`src/rtl/ts_tx_serializer_pkg.sv`:
```
// Shared TS transmit constants and symbol helpers.
// The TS generator imports the same package, so both sides agree on the K-code values.
package ts_tx_serializer_pkg;

  localparam int TS_W = 128;

  localparam logic [7:0] SYM_COM    = 8'hBC;
  localparam logic [7:0] SYM_PADG12 = 8'hF7;
  localparam logic [7:0] SYM_IDLE   = 8'h00;

  typedef enum logic [1:0] {
    ST_OFF,
    ST_IDLE,
    ST_SEND
  } tx_state_t;

  // Symbol 0 sits in the top byte of the ordered set.
  function automatic logic [7:0] ts_symbol(input logic [TS_W-1:0] ts, input logic [3:0] idx);
    logic [TS_W-1:0] sh;
    sh = ts >> {4'd15 - idx, 3'b000};
    return sh[7:0];
  endfunction

  function automatic logic ts_is_k(input logic [3:0] idx, input logic [7:0] sym);
    return ((idx == 4'd0) && (sym == SYM_COM)) ||
           (((idx == 4'd1) || (idx == 4'd2)) && (sym == SYM_PADG12));
  endfunction

endpackage

```
`src/rtl/ts_tx_serializer_if.sv`:
```
// TS ingress and symbol egress bundle between the TS generator, the serializer and the PHY.
// The master modport is the generator/PHY side; the slave modport is the serializer.
interface ts_tx_serializer_if;
  import ts_tx_serializer_pkg::*;

  logic [TS_W-1:0] ts_in;
  logic            ts_in_valid;
  logic            ts_tx_fifo_full;
  logic [7:0]      tx_sym;
  logic            tx_k;
  logic            tx_sym_valid;
  logic            tx_sym_first;
  logic            tx_elec_idle;

  modport master (
    output ts_in, ts_in_valid,
    input  ts_tx_fifo_full, tx_sym, tx_k, tx_sym_valid, tx_sym_first, tx_elec_idle
  );

  modport slave (
    input  ts_in, ts_in_valid,
    output ts_tx_fifo_full, tx_sym, tx_k, tx_sym_valid, tx_sym_first, tx_elec_idle
  );

endinterface

```
`src/rtl/ts_tx_serializer_fifo.sv`:
```
// Occupancy-counted FIFO holding whole ordered sets between the generator and the serializer.
// almost_full is registered from the next occupancy so it tracks the count without lag.
module ts_fifo #(
  parameter int WIDTH = 128,
  parameter int DEPTH = 4
) (
  input  logic             clk,
  input  logic             rst,
  input  logic             wr_en,
  input  logic [WIDTH-1:0] wr_data,
  input  logic             rd_en,
  output logic [WIDTH-1:0] rd_data,
  output logic             full,
  output logic             almost_full,
  output logic             empty
);

  localparam int AW = $clog2(DEPTH);
  localparam int CW = AW + 1;

  logic [WIDTH-1:0] mem [DEPTH];
  logic [AW-1:0]    wr_ptr;
  logic [AW-1:0]    rd_ptr;
  logic [CW-1:0]    count;
  logic [CW-1:0]    count_nxt;
  logic             wr_ok;
  logic             rd_ok;

  assign full    = (count == CW'(DEPTH));
  assign empty   = (count == '0);
  assign wr_ok   = wr_en && !full;
  assign rd_ok   = rd_en && !empty;
  assign rd_data = mem[rd_ptr];

  always_comb begin
    count_nxt = count;
    if (wr_ok && !rd_ok)
      count_nxt = count + 1'b1;
    else if (rd_ok && !wr_ok)
      count_nxt = count - 1'b1;
  end

  always_ff @(posedge clk) begin
    if (rst) begin
      wr_ptr      <= '0;
      rd_ptr      <= '0;
      count       <= '0;
      almost_full <= 1'b0;
    end else begin
      if (wr_ok) wr_ptr <= wr_ptr + 1'b1;
      if (rd_ok) rd_ptr <= rd_ptr + 1'b1;
      count       <= count_nxt;
      almost_full <= (count_nxt >= CW'(DEPTH - 1));
    end
  end

  always_ff @(posedge clk) begin
    if (wr_ok) mem[wr_ptr] <= wr_data;
  end

endmodule

```
`src/rtl/ts_tx_serializer.sv`:
```
// Buffers 128-bit ordered sets and serializes them into symbols at 2.5 or 5 GT/s pacing.
//
//  state   | meaning
//  --------+---------------------------------------------------------------
//  OFF     | electrical idle, no symbols, FIFO untouched
//  IDLE    | enabled; each strobe pops a TS or sends logical idle
//  SEND    | walking symbols of the current TS; idx==0 means next TS pending
module ts_tx_serializer
  import ts_tx_serializer_pkg::*;
#(
  parameter int FIFO_DEPTH = 4
) (
  input  logic                clk,
  input  logic                rst,
  ts_tx_serializer_if.slave   bus,
  input  logic                speed,
  input  logic                tx_enable,
  output logic                overflow_err,
  output logic [7:0]          underrun_cnt
);

  tx_state_t       state;
  logic [1:0]      div;
  logic            speed_l;
  logic [3:0]      idx;
  logic [TS_W-1:0] cur;
  logic [TS_W-1:0] head;
  logic            fifo_full;
  logic            fifo_afull;
  logic            fifo_empty;
  logic            strobe;
  logic            pop;
  logic [1:0]      reload;
  logic [7:0]      head_sym0;
  logic [7:0]      cur_sym;

  logic [7:0]      sym_q;
  logic            k_q;
  logic            valid_q;
  logic            first_q;
  logic            idle_q;

  ts_fifo #(
    .WIDTH (TS_W),
    .DEPTH (FIFO_DEPTH)
  ) u_fifo (
    .clk         (clk),
    .rst         (rst),
    .wr_en       (bus.ts_in_valid),
    .wr_data     (bus.ts_in),
    .rd_en       (pop),
    .rd_data     (head),
    .full        (fifo_full),
    .almost_full (fifo_afull),
    .empty       (fifo_empty)
  );

  assign strobe = (div == 2'd0);
  assign pop    = strobe && tx_enable && !fifo_empty &&
                  ((state == ST_IDLE) || ((state == ST_SEND) && (idx == 4'd0)));
  // A pop takes the live speed so the whole TS is paced by the rate it started at.
  assign reload    = (pop ? speed : speed_l) ? 2'd1 : 2'd3;
  assign head_sym0 = ts_symbol(head, 4'd0);
  assign cur_sym   = ts_symbol(cur, idx);

  assign bus.ts_tx_fifo_full = fifo_afull;
  assign bus.tx_sym          = sym_q;
  assign bus.tx_k            = k_q;
  assign bus.tx_sym_valid    = valid_q;
  assign bus.tx_sym_first    = first_q;
  assign bus.tx_elec_idle    = idle_q;

  always_ff @(posedge clk) begin
    if (rst) begin
      state        <= ST_OFF;
      div          <= 2'd0;
      speed_l      <= 1'b0;
      idx          <= 4'd0;
      cur          <= '0;
      sym_q        <= 8'd0;
      k_q          <= 1'b0;
      valid_q      <= 1'b0;
      first_q      <= 1'b0;
      idle_q       <= 1'b1;
      overflow_err <= 1'b0;
      underrun_cnt <= 8'd0;
    end else begin
      valid_q <= 1'b0;
      first_q <= 1'b0;
      div     <= strobe ? reload : div - 2'd1;
      if (bus.ts_in_valid && fifo_full) overflow_err <= 1'b1;
      if (pop) begin
        speed_l <= speed;
        cur     <= head;
      end

      case (state)
        ST_OFF: begin
          idle_q <= 1'b1;
          if (tx_enable) begin
            state  <= ST_IDLE;
            idle_q <= 1'b0;
          end
        end

        ST_IDLE: begin
          if (!tx_enable) begin
            state  <= ST_OFF;
            idle_q <= 1'b1;
          end else if (strobe) begin
            valid_q <= 1'b1;
            if (pop) begin
              sym_q   <= head_sym0;
              k_q     <= ts_is_k(4'd0, head_sym0);
              first_q <= 1'b1;
              idx     <= 4'd1;
              state   <= ST_SEND;
            end else begin
              sym_q <= SYM_IDLE;
              k_q   <= 1'b0;
            end
          end
        end

        ST_SEND: begin
          if (strobe) begin
            if (idx == 4'd0) begin
              if (pop) begin
                valid_q <= 1'b1;
                sym_q   <= head_sym0;
                k_q     <= ts_is_k(4'd0, head_sym0);
                first_q <= 1'b1;
                idx     <= 4'd1;
              end else begin
                state <= tx_enable ? ST_IDLE : ST_OFF;
              end
            end else begin
              valid_q <= 1'b1;
              sym_q   <= cur_sym;
              k_q     <= ts_is_k(idx, cur_sym);
              idx     <= idx + 4'd1;
              // Symbol 15: a waiting TS follows on the next strobe via idx wrapping to 0.
              if (idx == 4'd15) begin
                if (!tx_enable) begin
                  state <= ST_OFF;
                end else if (fifo_empty) begin
                  state <= ST_IDLE;
                  if (underrun_cnt != 8'hFF) underrun_cnt <= underrun_cnt + 8'd1;
                end
              end
            end
          end
        end

        default: state <= ST_OFF;
      endcase
    end
  end

endmodule

```
`src/flat_wrapper.sv`:
```
// flat-port wrapper written by rule: the top's interface ports become plain ports
module ts_tx_serializer_flat import ts_tx_serializer_pkg::*;
#(
  parameter int FIFO_DEPTH = 4
)
  (clk, rst, speed, tx_enable, overflow_err, underrun_cnt, bus_ts_in, bus_ts_in_valid, bus_ts_tx_fifo_full, bus_tx_sym, bus_tx_k, bus_tx_sym_valid, bus_tx_sym_first, bus_tx_elec_idle);
  ts_tx_serializer_if bus_i ();
  input  logic clk;
  input  logic rst;
  input  logic speed;
  input  logic tx_enable;
  output logic overflow_err;
  output logic [7:0] underrun_cnt;
  input wire logic [$bits(bus_i.ts_in)-1:0] bus_ts_in;
  input wire logic [$bits(bus_i.ts_in_valid)-1:0] bus_ts_in_valid;
  output wire logic [$bits(bus_i.ts_tx_fifo_full)-1:0] bus_ts_tx_fifo_full;
  output wire logic [$bits(bus_i.tx_sym)-1:0] bus_tx_sym;
  output wire logic [$bits(bus_i.tx_k)-1:0] bus_tx_k;
  output wire logic [$bits(bus_i.tx_sym_valid)-1:0] bus_tx_sym_valid;
  output wire logic [$bits(bus_i.tx_sym_first)-1:0] bus_tx_sym_first;
  output wire logic [$bits(bus_i.tx_elec_idle)-1:0] bus_tx_elec_idle;
  assign bus_i.ts_in = bus_ts_in;
  assign bus_i.ts_in_valid = bus_ts_in_valid;
  assign bus_ts_tx_fifo_full = bus_i.ts_tx_fifo_full;
  assign bus_tx_sym = bus_i.tx_sym;
  assign bus_tx_k = bus_i.tx_k;
  assign bus_tx_sym_valid = bus_i.tx_sym_valid;
  assign bus_tx_sym_first = bus_i.tx_sym_first;
  assign bus_tx_elec_idle = bus_i.tx_elec_idle;
  ts_tx_serializer #(.FIFO_DEPTH(FIFO_DEPTH)) u_core (.clk(clk), .rst(rst), .bus(bus_i), .speed(speed), .tx_enable(tx_enable), .overflow_err(overflow_err), .underrun_cnt(underrun_cnt));
endmodule
```
`config.mk`:
```
export PLATFORM = asap7
export DESIGN_NAME = ts_tx_serializer_flat
export DESIGN_NICKNAME = d
export VERILOG_FILES = /design/src/rtl/ts_tx_serializer_pkg.sv /design/src/rtl/ts_tx_serializer_if.sv /design/src/rtl/ts_tx_serializer_fifo.sv /design/src/rtl/ts_tx_serializer.sv /design/src/flat_wrapper.sv
export SDC_FILE = /design/constraint.sdc
export NUM_CORES = 1
export LEC_CHECK = 0
export ABC_AREA = 1
export ABC_CLOCK_PERIOD_IN_PS = 215
export BUFFER_PORTS_ARGS = -buffer_cell BUFx4_ASAP7_75t_R
export CORE_MARGIN = 1
export CORE_UTILIZATION = 30
export CORNER = BC
export CTS_BUF_LIST = BUFx16f_ASAP7_75t_R
export CTS_CLUSTER_SIZE = 24
export DETAILED_ROUTE_END_ITERATION = 8
export GPL_ROUTABILITY_DRIVEN = 0
export PLACE_DENSITY_LB_ADDON = 0.08
export SLEW_MARGIN = 20
export SYNTH_ARGS = -nofsm -noshare
export SYNTH_HDL_FRONTEND = slang
export SYNTH_SLANG_ARGS = --single-unit
export TNS_END_PERCENT = 5
```
`constraint.sdc`:
```
# times in ps, capacitances in fF
create_clock -name clk -period 215 [get_ports clk]
set_input_delay 64.5 -clock clk [delete_from_list [all_inputs] [get_ports clk]]
set_output_delay 64.5 -clock clk [all_outputs]
set_load 2 [all_outputs]
```
=== After elaboration in Yosys (flattened, before gate mapping) ===
Memories as Yosys holds them, arrays and structs flattened. A register that Yosys moved wholly into a read port is not among the register bits.
Index checks and enable logic that the tools add are counted.

* Register bits after elaboration: 166
* RAM bits: 512
* Input bits: 133
* Output and inout bits: 22
* Logic and storage cells: 133
* Memories kept: 1

* Add/sub/neg operators: 8
* Magnitude comparators: 1
* Equal/unequal tests: 21
* Shift operators: 1
* Multiplexer cells: 55
* Bitwise logic cells: 1
* Reduce and logical (&&, ||, !) cells: 29

{| class="wikitable"
|+ Memory list
! name !! words !! width !! rd ports !! clocked after memory_dff !! wr ports !! line !! text
|-
| u_core.u_fifo.mem || 4 || 128 || 1 || 1 || 1 || ts_tx_serializer_fifo.sv:21 || <nowiki>logic [WIDTH-1:0] mem [DEPTH];</nowiki>
|}

{| class="wikitable"
|+ Operators by type and width
! cell !! count
|-
| 128-bit by 7-bit >> shifter with 8-bit output || 1
|-
| 8-bit 2-to-1 mux || 6
|-
| 2-bit 2-to-1 mux || 14
|-
| 8-bit == test, second input constant || 3
|-
| 1-bit 2-to-1 mux || 21
|-
| 4-bit 2-to-1 mux || 5
|-
| 8-bit case mux with 2 select lines || 1
|-
| 7-bit AND reduction || 2
|-
| 1-bit logical AND || 11
|-
| 3-bit by 2-bit inequality test with 1-bit output, second input constant || 3
|-
| 8-bit by 1-bit adder with 8-bit output, second input constant || 1
|-
| 8-bit inequality test, second input constant || 1
|-
| 1-bit case mux with 2 select lines || 4
|-
| 4-bit case mux with 2 select lines || 1
|-
| 3-bit 2-to-1 mux || 2
|-
| 2-bit inequality test, second input constant || 3
|-
| 3-bit inequality test, second input constant || 2
|-
| 2-bit case mux with 3 select lines || 1
|-
| 5-bit AND reduction || 1
|-
| 2-bit by 1-bit adder with 2-bit output, second input constant || 2
|-
| 4-bit by 1-bit adder with 4-bit output, second input constant || 1
|-
| 4-bit by 1-bit == test with 1-bit output, second input constant || 1
|-
| 4-bit by 2-bit == test with 1-bit output, second input constant || 1
|-
| 4-bit == test, second input constant || 1
|-
| other kinds (19) || 27
|}

=== Logic depth before layout (Yosys ltp) ===
Gate-level depths: netlist of the first run.

* Depth after elaboration: 9
* Depth in mapped cells: 13
* Gate-level depth less buffers: 11

=== Cells and area by module ===
From an unflattened synthesis of the first run, not the netlist that was laid out.

* Cells, all modules: 3337
* Area, all modules: 445.113 µm²

{| class="wikitable"
|+ By module, submodules not included
! module !! instances !! cells each !! area an instance (µm²)
|-
| ts_fifo || 1 || 2445 || 328.589
|-
| ts_tx_serializer || 1 || 892 || 116.523
|}

=== Worst setup path after synthesis of the first run ===
OpenSTA, ideal clock, no wires.

* Kind: input -> register
* Start point: input port tx_enable
* End point: register u_core.cur[81]
* Library setup time: 15.2 ps
* Arrival: 216.2 ps
* Data required time: 199.8 ps
* Path slack: -16.4 ps
* Stages: 10
* Path buffers: 2
* Cell sequence: AND3x1 -> INVx1 -> NOR2x2 -> INVx3 -> NAND2x2 -> INVx4 -> BUFx12f -> BUFx12f -> NAND2x1 -> OA211x2

* Longest elaborated chain between the ends: 3

{| class="wikitable"
|+ RTL lines
! item !! line !! text
|-
| start: declaration || flat_wrapper.sv:11 || <nowiki>input logic tx_enable;</nowiki>
|-
| 1-bit logical AND (3 in a row) || ts_tx_serializer.sv:59 || <nowiki>assign pop = strobe && tx_enable && !fifo_empty &&</nowiki>
|-
| end signal: assignment || ts_tx_serializer.sv:79 || <nowiki>cur <= '0;</nowiki>
|-
| end signal: assignment || ts_tx_serializer.sv:94 || <nowiki>cur <= head;</nowiki>
|-
| end: declaration || ts_tx_serializer.sv:26 || <nowiki>logic [TS_W-1:0] cur;</nowiki>
|}

No other way between the ends.
A chain may end at the register's enable or synchronous reset.

=== Final worst setup path of the first run ===
* Start point: register u_core.u_fifo.count[0]
* End point: register u_core.cur[21]

* Longest elaborated chain between the ends: 4

{| class="wikitable"
|+ RTL lines
! item !! line !! text
|-
| start: declaration || ts_tx_serializer_fifo.sv:24 || <nowiki>logic [CW-1:0] count;</nowiki>
|-
| start signal: assignment || ts_tx_serializer_fifo.sv:52 || <nowiki>count <= count_nxt;</nowiki>
|-
| 3-bit logical NOT || ts_tx_serializer_fifo.sv:30 || <nowiki>assign empty = (count == '0);</nowiki>
|-
| 1-bit logical NOT || ts_tx_serializer.sv:59 ||
|-
| 1-bit logical AND (2 in a row) || ts_tx_serializer.sv:59 ||
|}

No other way between the ends.

==> results of run 1 <==
kinds of logic after synthesis:
kind of cell	after synthesis
AOI/OAI and AO/OA	1124
DFF	680
xor gates and xnor gates	6
buffers and inverters	381
and+or+nand+nor	1192
flip-flops by register name (all words and copies together), names as in the netlist, named ones only:
register	count
u_core.bus.tx_k	1
u_core.u_fifo.count	3
u_core.u_fifo.almost_full	1
u_core.bus.tx_sym_valid	1
u_core.idx	4
u_core.underrun_cnt	8
u_core.state	2
u_core.bus.tx_sym	8
u_core.u_fifo.mem	512
u_core.bus.tx_sym_first	1
u_core.bus.tx_elec_idle	1
u_core.overflow_err	1
u_core.u_fifo.rd_ptr	2
u_core.div	2
u_core.u_fifo.wr_ptr	2
u_core.cur	128
u_core.speed_l	1
routing by layer:
metal / wire (µm) / share of wire / GRT usage
M5: 229 / 0.021 / 0.0123
M4: 540 / 0.049 / 0.0154
M3: 5030 / 0.46 / 0.149
M2: 5170 / 0.47 / 0.201
M7: 0 / 0 / 0
M6: 0 / 0 / 0
cells in the final DEF (no fill, tap or decap), types with 112 or more instances in the layout:
cell	synthesis	routed
AO21x1	327	327
AO32x1	121	121
AOI21x1	122	122
BUFx3	53	146
BUFx4	0	152
DFFHQNx1	680	675
NAND2x1	778	766
NOR2x1	358	356
OA211x2	112	112
OA21x2	350	350
worst max-delay path by stage:
stage	from	endpoint	slack, ps	cells past startpoint
floorplan	u_core.idx[3]$_SDFFE_PP0P_	u_core.cur[81]$_SDFFE_PP0P_	-6	11
global placement	bus_ts_in_valid	u_core.u_fifo.mem[0][86]$_DFFE_PP_	-36	8
detailed placement	bus_ts_in_valid	u_core.u_fifo.mem[0][85]$_DFFE_PP_	-35	8
CTS	u_core.u_fifo.count[1]$_SDFF_PP0_	u_core.u_fifo.mem[0][80]$_DFFE_PP_	-10	8
global route	u_core.u_fifo.count[0]$_SDFF_PP0_	u_core.cur[21]$_SDFFE_PP0P_	-18	11
finish	u_core.u_fifo.count[0]$_SDFF_PP0_	u_core.cur[21]$_SDFFE_PP0P_	-14	12
stage by stage:
| step | total power [mW] | setup slack [ps] | instance area, µm² |
|---|---|---|---|
| after CTS | 17.0 | -9.62 | 504 |
| after global placement | 13.1 | -35.6 | 484 |
| final | 17.0 | -13.6 | 509 |
| after floorplan | 12.5 | -6.09 | 449 |
| after global routing | 17.5 | -18.5 | 509 |
| after detailed placement | 13.2 | -34.9 | 484 |
power by group through the flow:
| stage | registers (mW) | clock network, mW | logic [mW] |
|---|---|---|---|
| final | 8.76 | 3.86 | 4.34 |
| after global routing | 8.85 | 4.07 | 4.57 |
| after global placement | 8.92 | 0 | 4.21 |
| after CTS | 8.77 | 3.94 | 4.32 |
| after detailed placement | 8.92 | 0 | 4.25 |
| after floorplan | 8.81 | 0 | 3.66 |
final cells by class:
type / count / area (µm²)
tap: 356 / 10.4
fill: 6791 / 971
clock buffer: 46 / 14.8
timing repair inverter: 1 / 0.0583
inverter: 114 / 5.47
clock inverter: 28 / 2.00
timing repair buffer: 452 / 53.8
multi-input combinational: 2322 / 225
sequential: 680 / 198
what timing repair did:
item,CTS,global route
endpoints found under the setup margin,235,524
gates resized for setup,45,70
cloned,3,8
pin swaps,4,23
setup buffers,9,16
==> summary.txt, run 1 <==
Outcome
  • Status: finished with violations
  • Failing checks: setup timing

Floorplanning
  • Num ports: 155
  • Core area: 1480 µm²
  • Die Height: 40.7 µm
  • Die ar.: 1660 µm²
  • Initial Utilization: 0.303
  • FP Rows: 142
  • Die extent in x: 40.7 µm

Power and ir drop
  • Int Pwr: 12.1 mW
  • Clk pwr share: 0.228
  • NetSw: 4.85 mW
  • Sequential power share: 0.517
  • Worst vdd ir: 11700 µV
  • Leakage power figure: 345 nW
  • Switching Fraction: 0.286
  • Pwr/cell area: 33300 nW/µm²
  • Combinational power share: 0.256

Synth
  • Flops & latches, synth: 680
  • Post-Synthesis Cells: 3383
  • Cell Area, Synth: 449 µm²
  • Sequential cell area fraction in the yosys report: 0.442
  • Post-synth ARST share: 0
  • Largest family of logic cells by synthesized area: compound AO/OA/AOI/OAI gates
  • Syn nets: 3516
  • Synth Flop Type: DFFHQNx1
  • Yosys top cell area share: 0.442
  • Area share of fa/ha/maj cells after synthesis: 0
  • Avg Cell Area, Syn: 0.133 µm²
  • Yosys cell types: 33
  • Compound-gate portion of the synthesized area: 0.260
  • Simple-Gate Fraction of Synth Area: 0.235
  • Synth warnings: 1
  • Top-count cell post-synth: NAND2x1
  • Area contributors post-synth: DFFHQNx1 (44%), NAND2x1 (15%), OA21x2 (8.0%)
  • Leading area contributor after synthesis: DFFHQNx1
  • Most instantiated cells after synthesis: NAND2x1 (778), DFFHQNx1 (680), NOR2x1 (358)
  • XOR/XNOR share of the synthesized area: 0.00214

GRT
  • Largest net degree at the start of global routing: 40
  • Global-route wire length before repair: 16.1 mm
  • Vias in the first global route: 26.8k
  • Grt ovf: 0
  • All-Layer GR Usage: 0.0775

STA
  • Fmax: 4.37 GHz
  • Final min period: 229 ps
  • Setup TNS: -774 ps
  • Final cycle utilization of the critical path: 1.06
  • RSZ-0062 raised after global routing: true
  • Least-Margin Pin Slew: 89.4 ps
  • Hold_ws: 16.0 ps
  • Worst setup margin: -13.6 ps
  • Clock Skews: 8.38 ps
  • Final hold viol count: 0
  • # setup viols final: 142
  • Max Slew Vio Count: 0
  • Worst slew margin: 0.721

CTS
  • Num CTS Buffers: 40
  • CTS Hold Buffers Added: 0
  • Clock tree buffer depth: 3
  • H-tree levels: 2
  • Clk sink count: 680
  • Clock root cell: BUFx16f
  • Clock-pin slew on the worst setup and hold paths: 15 ps
  • Latest clock arrival within the worst-skew pair: 67 ps
  • CTS tree: done

Cells and area
  • Nets: 3744
  • Share of cells above drive strength 1: 0.295
  • Non-Filler Instances: 3999
  • Number of diodes: 0
  • Core Util, Final: 0.344
  • Area grow syn2layout: 13.5%

Worst setup path
  • CP Launch Type: flop
  • CP Class: reg -> reg
  • CP most frequent cell: NAND2x2
  • Largest stage delay, worst path: 40 ps
  • Critical Path RT: 269 ps
  • CP endpoint kind: flop
  • Crit path buf inv count: 5
  • RR Startpoint: u_core.u_fifo.count[0]$_SDFF_PP0_
  • R2r endpoint: u_core.cur[21]$_SDFFE_PP0P_
  • Worst Path Arrival: 283 ps
  • Crit-path cells: BUFx3, AND2x4, NAND2x2, NAND2x2, NOR2x2, INVx3, NAND2x2, INVx5, BUFx12f, BUFx6f, NAND2x1, OA211x2
  • Worst-path fanout max: 10
  • Reg-to-reg slack, setup: -14 ps
  • CP top delay family: buffers and inverters
  • Slowest cell on the critical path: DFFHQNx1
  • Reg2Reg Depth: 12

Worst hold path
  • Worst hold path class: in -> reg
  • Hold Crit Start: bus_ts_in[84]
  • Worst Hold End: u_core.u_fifo.mem[2][84]$_DFFE_PP_
  • Hold path depth: 2

Placed design
  • Hpwl dp: 7.84 mm
  • Cell total after placement: 3891
  • Number of port buffers: 154

Routing
  • Antenna Nets Post-Route: 0
  • TritonRoute pass-1 iters: 4
  • DRT iter0 DRCs: 566
  • Vias: 29.5k
  • Routed wire length: 11.0 mm
  • Vias per cell: 7.39
  • DRC Markers: 0
  • Routed wire per std cell: 2.74 µm

Flow run
  • Maxcap violations: 0
(Power assumes the default switching activity.)
==> run 2, diff against run 1 <==
--- a/config.mk
+++ b/config.mk
@@ -15,9 +15,12 @@
 export CTS_CLUSTER_SIZE = 24
 export DETAILED_ROUTE_END_ITERATION = 8
 export GPL_ROUTABILITY_DRIVEN = 0
+export GPL_TIMING_DRIVEN = 0
 export PLACE_DENSITY_LB_ADDON = 0.08
 export SLEW_MARGIN = 20
 export SYNTH_ARGS = -nofsm -noshare
 export SYNTH_HDL_FRONTEND = slang
+export SYNTH_HIERARCHICAL = 1
+export SYNTH_MINIMUM_KEEP_SIZE = 0
 export SYNTH_SLANG_ARGS = --single-unit
 export TNS_END_PERCENT = 5
==> summary.txt, run 2 <==
Cells and area
  • Non-Filler Instances: 3966
  • Share of cells above drive strength 1: 0.303
  • Nets: 3716
  • Leading cell type in the layout, fill and taps excluded: AO21x1
  • Most frequent cells in the layout: AO21x1 (826), DFFHQNx1 (674), NAND2x1 (500), OA21x2 (328), NOR2x1 (310)
  • Biggest register: u_core/u_fifo/mem
  • Area grow syn2layout: 12.8%
  • Biggest registers after layout: u_core/u_fifo/mem (512), u_core/cur (128)
  • Max reg flops: 512
  • Number of diodes: 0

CTS
  • H-tree levels: 2
  • CTS tree: done
  • Clock-pin slew on the worst setup and hold paths: 15 ps
  • Num CTS Buffers: 41
  • Clk sink count: 680
  • Clock tree buffer depth: 3
  • Latest clock arrival within the worst-skew pair: 67 ps
  • Clock root cell: BUFx16f

Worst hold path
  • Worst Hold End: u_core/u_fifo/mem[1][3]$_DFFE_PP_
  • Worst hold path class: in -> reg
  • Hold path depth: 2
  • Hold Crit Start: bus_ts_in[3]

Synth
  • Synth Flop Type: DFFHQNx1
  • Most instantiated cells after synthesis: AO21x1 (828), DFFHQNx1 (680), NAND2x1 (512)
  • Cell Area, Synth: 445 µm²
  • Yosys cell types: 33
  • Flops & latches, synth: 680
  • Top-count cell post-synth: AO21x1
  • Area contributors post-synth: DFFHQNx1 (45%), AO21x1 (16%), NAND2x1 (10%)
  • Avg Cell Area, Syn: 0.133 µm²
  • Sequential cell area fraction in the yosys report: 0.445
  • Leading area contributor after synthesis: DFFHQNx1
  • Yosys top cell area share: 0.445
  • Syn nets: 3470
  • Synth warnings: 34
  • Post-Synthesis Cells: 3337
  • Post-synth ARST share: 0

Routing
  • DRT iter0 DRCs: 443
  • Routed wire per std cell: 3.22 µm
  • TritonRoute pass-1 iters: 4
  • DRC Markers: 0
  • Vias: 30.0k
  • Antenna Nets Post-Route: 0
  • Vias per cell: 7.55
  • Routed wire length: 12.8 mm

STA
  • Final cycle utilization of the critical path: 1.18
  • Fmax: 3.95 GHz
  • Worst setup margin: -38.0 ps
  • Final min period: 253 ps
  • Least-Margin Pin Slew: 95.1 ps
  • # setup viols final: 559
  • Final hold viol count: 0
  • Worst slew margin: 0.703
  • Max Slew Vio Count: 0
  • Setup TNS: -9349 ps
  • Clock Skews: 7.70 ps
  • RSZ-0062 raised after global routing: true

Floorplanning
  • Die ar.: 1640 µm²
  • Die extent in x: 40.5 µm
  • Initial Utilization: 0.302
  • Die Height: 40.5 µm
  • FP Rows: 142
  • Core area: 1470 µm²
  • Num ports: 155

Worst setup path
  • CP Class: reg -> reg
  • Critical Path RT: 274 ps
  • CP Launch Type: flop
  • CP endpoint kind: flop
  • R2r endpoint: u_core/cur[106]$_SDFFE_PP0P_
  • RR Startpoint: u_core/u_fifo/count[1]$_SDFF_PP0_
  • Reg-to-reg slack, setup: -38 ps
  • Worst-path fanout max: 6
  • Worst Path Arrival: 312 ps
  • Reg2Reg Depth: 12

GRT
  • Vias in the first global route: 26.8k
  • Global-route wire length before repair: 17.9 mm
  • Largest net degree at the start of global routing: 23
  • All-Layer GR Usage: 0.0902
  • Grt ovf: 0

Power and ir drop
  • Worst vdd ir: 8680 µV
  • Pwr Total: 14.3 mW
  • Pwr/cell area: 28400 nW/µm²
  • Leakage power figure: 346 nW

Outcome
  • Failing checks: setup timing
  • Status: finished with violations

Placed design
  • Hpwl dp: 8.85 mm
  • Cell total after placement: 3846
  • Number of port buffers: 153

Flow run
  • Maxcap violations: 0
## run 2: what timing repair did
item | in CTS | in global routing
endpoints found under the hold margin | 1 | 0
setup buffers | 29 | 7
hold buffers | 1 | 0
cloned | 5 | 9
pin swaps | 21 | 33
endpoints found under the setup margin | 547 | 655
gates resized for setup | 181 | 102
## run 2: area by class of cell
cell class	count	area, µm²
Inverter	81	3.98
Multi-Input combinational cell	2306	217
Sequential cell	680	198
Tap cell	356	10.4
Timing Repair Buffer	204	23.0
Clock inverter	26	1.60
Clock buffer	44	14.1
Buffer	269	34.0
Fill cell	7183	972
## run 2: cell families (layout without fill, tap and decap cells)
family	count (synthesis)	after routing	share of synthesized area
AOI/OAI and AO/OA	1385	1385	0.299
xor gates and xnor gates	4	4	0.00144
buffers and inverters	351	624	0.0704
DFF	680	680	0.445
and+or+nand+nor	917	917	0.183
## run 2: stage by stage
| step | util | instance area (µm²) | setup slack [ps] | hold slack (ps) |
|---|---|---|---|---|
| 3_5_place_dp | 0.320 | 471 | -98.1 | 36.2 |
| 5_1_grt | 0.341 | 502 | -46.9 | 8.46 |
| 3_3_place_gp | 0.320 | 471 | -98.5 | 36.1 |
| 6_report | 0.341 | 502 | -38.0 | 16.0 |
| 2_1_floorplan | - | 445 | -60.5 | 34.7 |
| 4_1_cts | 0.337 | 496 | -36.5 | 0.134 |
## run 2: critical path, cell delays in order, from the launching register on
cell	delay, ps
DFFHQNx2	47
NAND2x2	16
NOR2x2	15
NOR2x2	12
AND2x4	15
AND3x4	20
NOR2x2	12
BUFx6f	18
BUFx12f	16
BUFx12f	14
BUFx3	16
BUFx12f	13
OA211x2	21
## run 2: layer usage
| metal | vias up | GRT usage | wire, µm |
|---|---|---|---|
| M3 | 951 | 0.174 | 5860 |
| M7 | - | 0 | 0 |
| M1 | 11704 | - | - |
| M5 | 0 | 0.0127 | 235 |
| M6 | 0 | 0 | 0 |
| M2 | 17142 | 0.237 | 6120 |
| M4 | 155 | 0.0155 | 551 |
## run 2: how the worst max path moves through the flow
stage	from	end
floorplan	u_core/u_fifo/count[1]$_SDFF_PP0_	u_core/u_fifo/count[2]$_SDFF_PP0_
global placement	u_core/u_fifo/count[1]$_SDFF_PP0_	u_core/u_fifo/count[2]$_SDFF_PP0_
detailed placement	u_core/u_fifo/count[1]$_SDFF_PP0_	u_core/u_fifo/count[2]$_SDFF_PP0_
CTS	u_core/u_fifo/count[0]$_SDFF_PP0_	u_core/u_fifo/almost_full$_SDFF_PP0_
global route	u_core/u_fifo/count[1]$_SDFF_PP0_	u_core/cur[106]$_SDFFE_PP0P_
finish	u_core/u_fifo/count[1]$_SDFF_PP0_	u_core/cur[106]$_SDFFE_PP0P_
## run 2: power breakdown
| part | total [mW] | switching [mW] | internal, mW |
|---|---|---|---|
| Clock | 3.73 | 1.82 | 1.91 |
| Combinational | 3.13 | 1.23 | 1.89 |
| Sequential | 7.40 | 0.763 | 6.64 |
==> run 3, diff against run 2 <==
--- a/config.mk
+++ b/config.mk
@@ -8,7 +8,7 @@
 export ABC_AREA = 1
 export ABC_CLOCK_PERIOD_IN_PS = 215
 export BUFFER_PORTS_ARGS = -buffer_cell BUFx4_ASAP7_75t_R
-export CORE_MARGIN = 1
+export CORE_MARGIN = 1.5
 export CORE_UTILIZATION = 30
 export CORNER = BC
 export CTS_BUF_LIST = BUFx16f_ASAP7_75t_R
==> summary.txt, run 3 (synthesized netlist as in run 2, its figures left out) <==
Worst setup path
  • CP top delay family: simple AND/OR/NAND/NOR gates
  • CP Class: reg -> reg
  • Crit-path cells: NAND2x2, NOR2x2, NOR2x2, AND2x4, AND3x4, NOR2x2, INVx4, BUFx6f, OAI21x1, XNOR2x2, INVx2, NAND2x1, NAND2x1, OAI21x1
  • Crit path buf inv count: 3
  • Largest stage delay, worst path: 46 ps
  • Slowest cell on the critical path: DFFHQNx1
  • Critical Path RT: 267 ps
  • CP endpoint kind: flop
  • CP Launch Type: flop
  • Worst-path fanout max: 4
  • CP most frequent cell: NOR2x2
  • Worst Path Arrival: 303 ps

Cells and area
  • Nets: 3726
  • Register Area: 198 µm²
  • Biggest registers after layout: u_core/u_fifo/mem (512), u_core/cur (128)
  • Final instance area: 501 µm²
  • Most frequent cells in the layout: AO21x1 (827), DFFHQNx1 (675), NAND2x1 (482), OA21x2 (328), NOR2x1 (311)
  • Leading cell type in the layout, fill and taps excluded: AO21x1
  • Area grow syn2layout: 12.5%
  • Number of diodes: 0
  • Biggest register: u_core/u_fifo/mem
  • Filler cell count: 7243
  • Area occupied by multi-input gates: 218 µm²
  • Max reg flops: 512
  • Share of cells above drive strength 1: 0.309

Floorplanning
  • Die extent in x: 41.5 µm
  • Core area: 1480 µm²
  • Die ar.: 1720 µm²
  • Initial Utilization: 0.302
  • Die Height: 41.5 µm
  • Num ports: 155
  • FP Rows: 142

Power and ir drop
  • Pwr Total: 14.1 mW
  • NetSw: 3.82 mW
  • Sequential power share: 0.524
  • Switching Fraction: 0.270
  • Combinational power share: 0.223
  • Int Pwr: 10.3 mW
  • Pwr/cell area: 28200 nW/µm²
  • Worst vdd ir: 8630 µV
  • Clk pwr share: 0.253
  • Leakage power figure: 341 nW

GRT
  • GR Util M2: 0.228
  • Largest net degree at the start of global routing: 22
  • Vias in the first global route: 26.5k
  • Busiest grt layer: M2
  • GR Layer Usage M3: 0.165
  • Grt ovf: 0
  • M4 Use GR: 0.0149
  • All-Layer GR Usage: 0.0866
  • Global-route wire length before repair: 17.9 mm

CTS
  • CTS tree: done
  • Clock root cell: BUFx16f
  • H-tree levels: 2
  • CTS Hold Buffers Added: 0
  • Clock tree buffer depth: 3
  • Clock-pin slew on the worst setup and hold paths: 16 ps
  • Latest clock arrival within the worst-skew pair: 68 ps
  • Num CTS Buffers: 41
  • Clk sink count: 680

Routing
  • Vias per cell: 7.55
  • DRC Markers: 0
  • Routed wire length: 12.9 mm
  • Vias: 30.0k
  • DRT iter0 DRCs: 521
  • Antenna Nets Post-Route: 0
  • Routed wire per std cell: 3.25 µm
  • TritonRoute pass-1 iters: 5

STA
  • Fmax: 3.98 GHz
  • # setup viols final: 631
  • Max Slew Vio Count: 0
  • Final cycle utilization of the critical path: 1.17
  • Final min period: 251 ps
  • Worst slew margin: 0.714
  • Worst setup margin: -36.2 ps
  • Clock Skews: 7.96 ps
  • Final hold viol count: 0
  • Least-Margin Pin Slew: 91.4 ps
  • RSZ-0062 raised after global routing: true

Placed design
  • Post-placement cell area: 471 µm²
  • Hpwl dp: 8.93 mm
  • Number of port buffers: 153

Worst hold path
  • Worst hold path class: in -> reg

Outcome
  • Failing checks: setup timing
  • Status: finished with violations

Flow run
  • Maxcap violations: 0
-- run 3: changes by cell type in the layout (fill, tap and decap cells not counted), moves of 4 or more --
cell	previous run	this run
NAND2x1	500	482
BUFx12f	54	43
BUFx6f	81	73
INVx2	36	40
BUFx3	70	99
BUFx2	106	99
NAND2x2	15	33
-- run 3: worst reg2reg max path, stage delays in order (launching register included) --
cell and delay, ps:
DFFHQNx1 46, NAND2x2 17, NOR2x2 13, NOR2x2 11, AND2x4 15, AND3x4 20
NOR2x2 11, INVx4 7, BUFx6f 14, OAI21x1 20, XNOR2x2 28, INVx2 6
NAND2x1 8, NAND2x1 10, OAI21x1 11
-- run 3: what timing repair did --
item | CTS | global route
pin swaps | 16 | 13
hold endpoints to repair | 0 | 0
endpoints found under the setup margin | 630 | 655
cloned | 0 | 11
resized for setup | 151 | 114
setup buffers | 22 | 30
-- run 3: final timing paths --
path | startpoint | end | slack [ps] | cells past startpoint
min | bus_ts_in[64] | u_core/u_fifo/mem[3][64]$_DFFE_PP_ | 18 | 2
min reg2reg | u_core/cur[120]$_SDFFE_PP0P_ | u_core/cur[120]$_SDFFE_PP0P_ | 37 | 1
max | u_core/u_fifo/count[0]$_SDFF_PP0_ | u_core/u_fifo/almost_full$_SDFF_PP0_ | -36 | 14
max reg2reg | u_core/u_fifo/count[0]$_SDFF_PP0_ | u_core/u_fifo/almost_full$_SDFF_PP0_ | -36 | 14
-- run 3: cell type report --
type / count / area share
multi-input cells: 2306 / 0.434
clock inverters: 25 / 0.00288
well taps: 356 / 0.0207
clock buffers: 41 / 0.0263
repair buffers: 216 / 0.0472
inverters: 81 / 0.00801
flip-flops and latches: 680 / 0.396
plain buffers: 267 / 0.0644
-- run 3: per-stage QoR --
stage	utilization	instances	hold slack, ps	setup slack [ps]	setup TNS, ps
6_report	0.339	3972	18.0	-36.2	-12596
3_3_place_gp	0.319	3846	36.2	-100	-16828
3_5_place_dp	0.319	3846	36.3	-101	-16989
5_1_grt	0.339	3972	9.08	-47.1	-17646
4_1_cts	0.333	3934	5.01	-38.7	-9882
2_1_floorplan	-	3337	34.7	-60.5	-2348
-- run 3: layer usage --
layer  routed length (µm)  up-vias
M4                    570      154
M6                      0        0
M3                   5860      976
M1                      -    11720
M5                    307        0
M2                   6180    17149
M7                      0        -
-- run 3: power by group through the flow --
stage | Clock, mW | Combinational (mW) | Sequential, mW
after floorplan | 0 | 2.64 | 7.48
after global placement | 0 | 3.04 | 7.55
after detailed placement | 0 | 3.04 | 7.55
after CTS | 3.63 | 3.09 | 7.41
after global routing | 3.77 | 3.31 | 7.47
final | 3.57 | 3.16 | 7.41
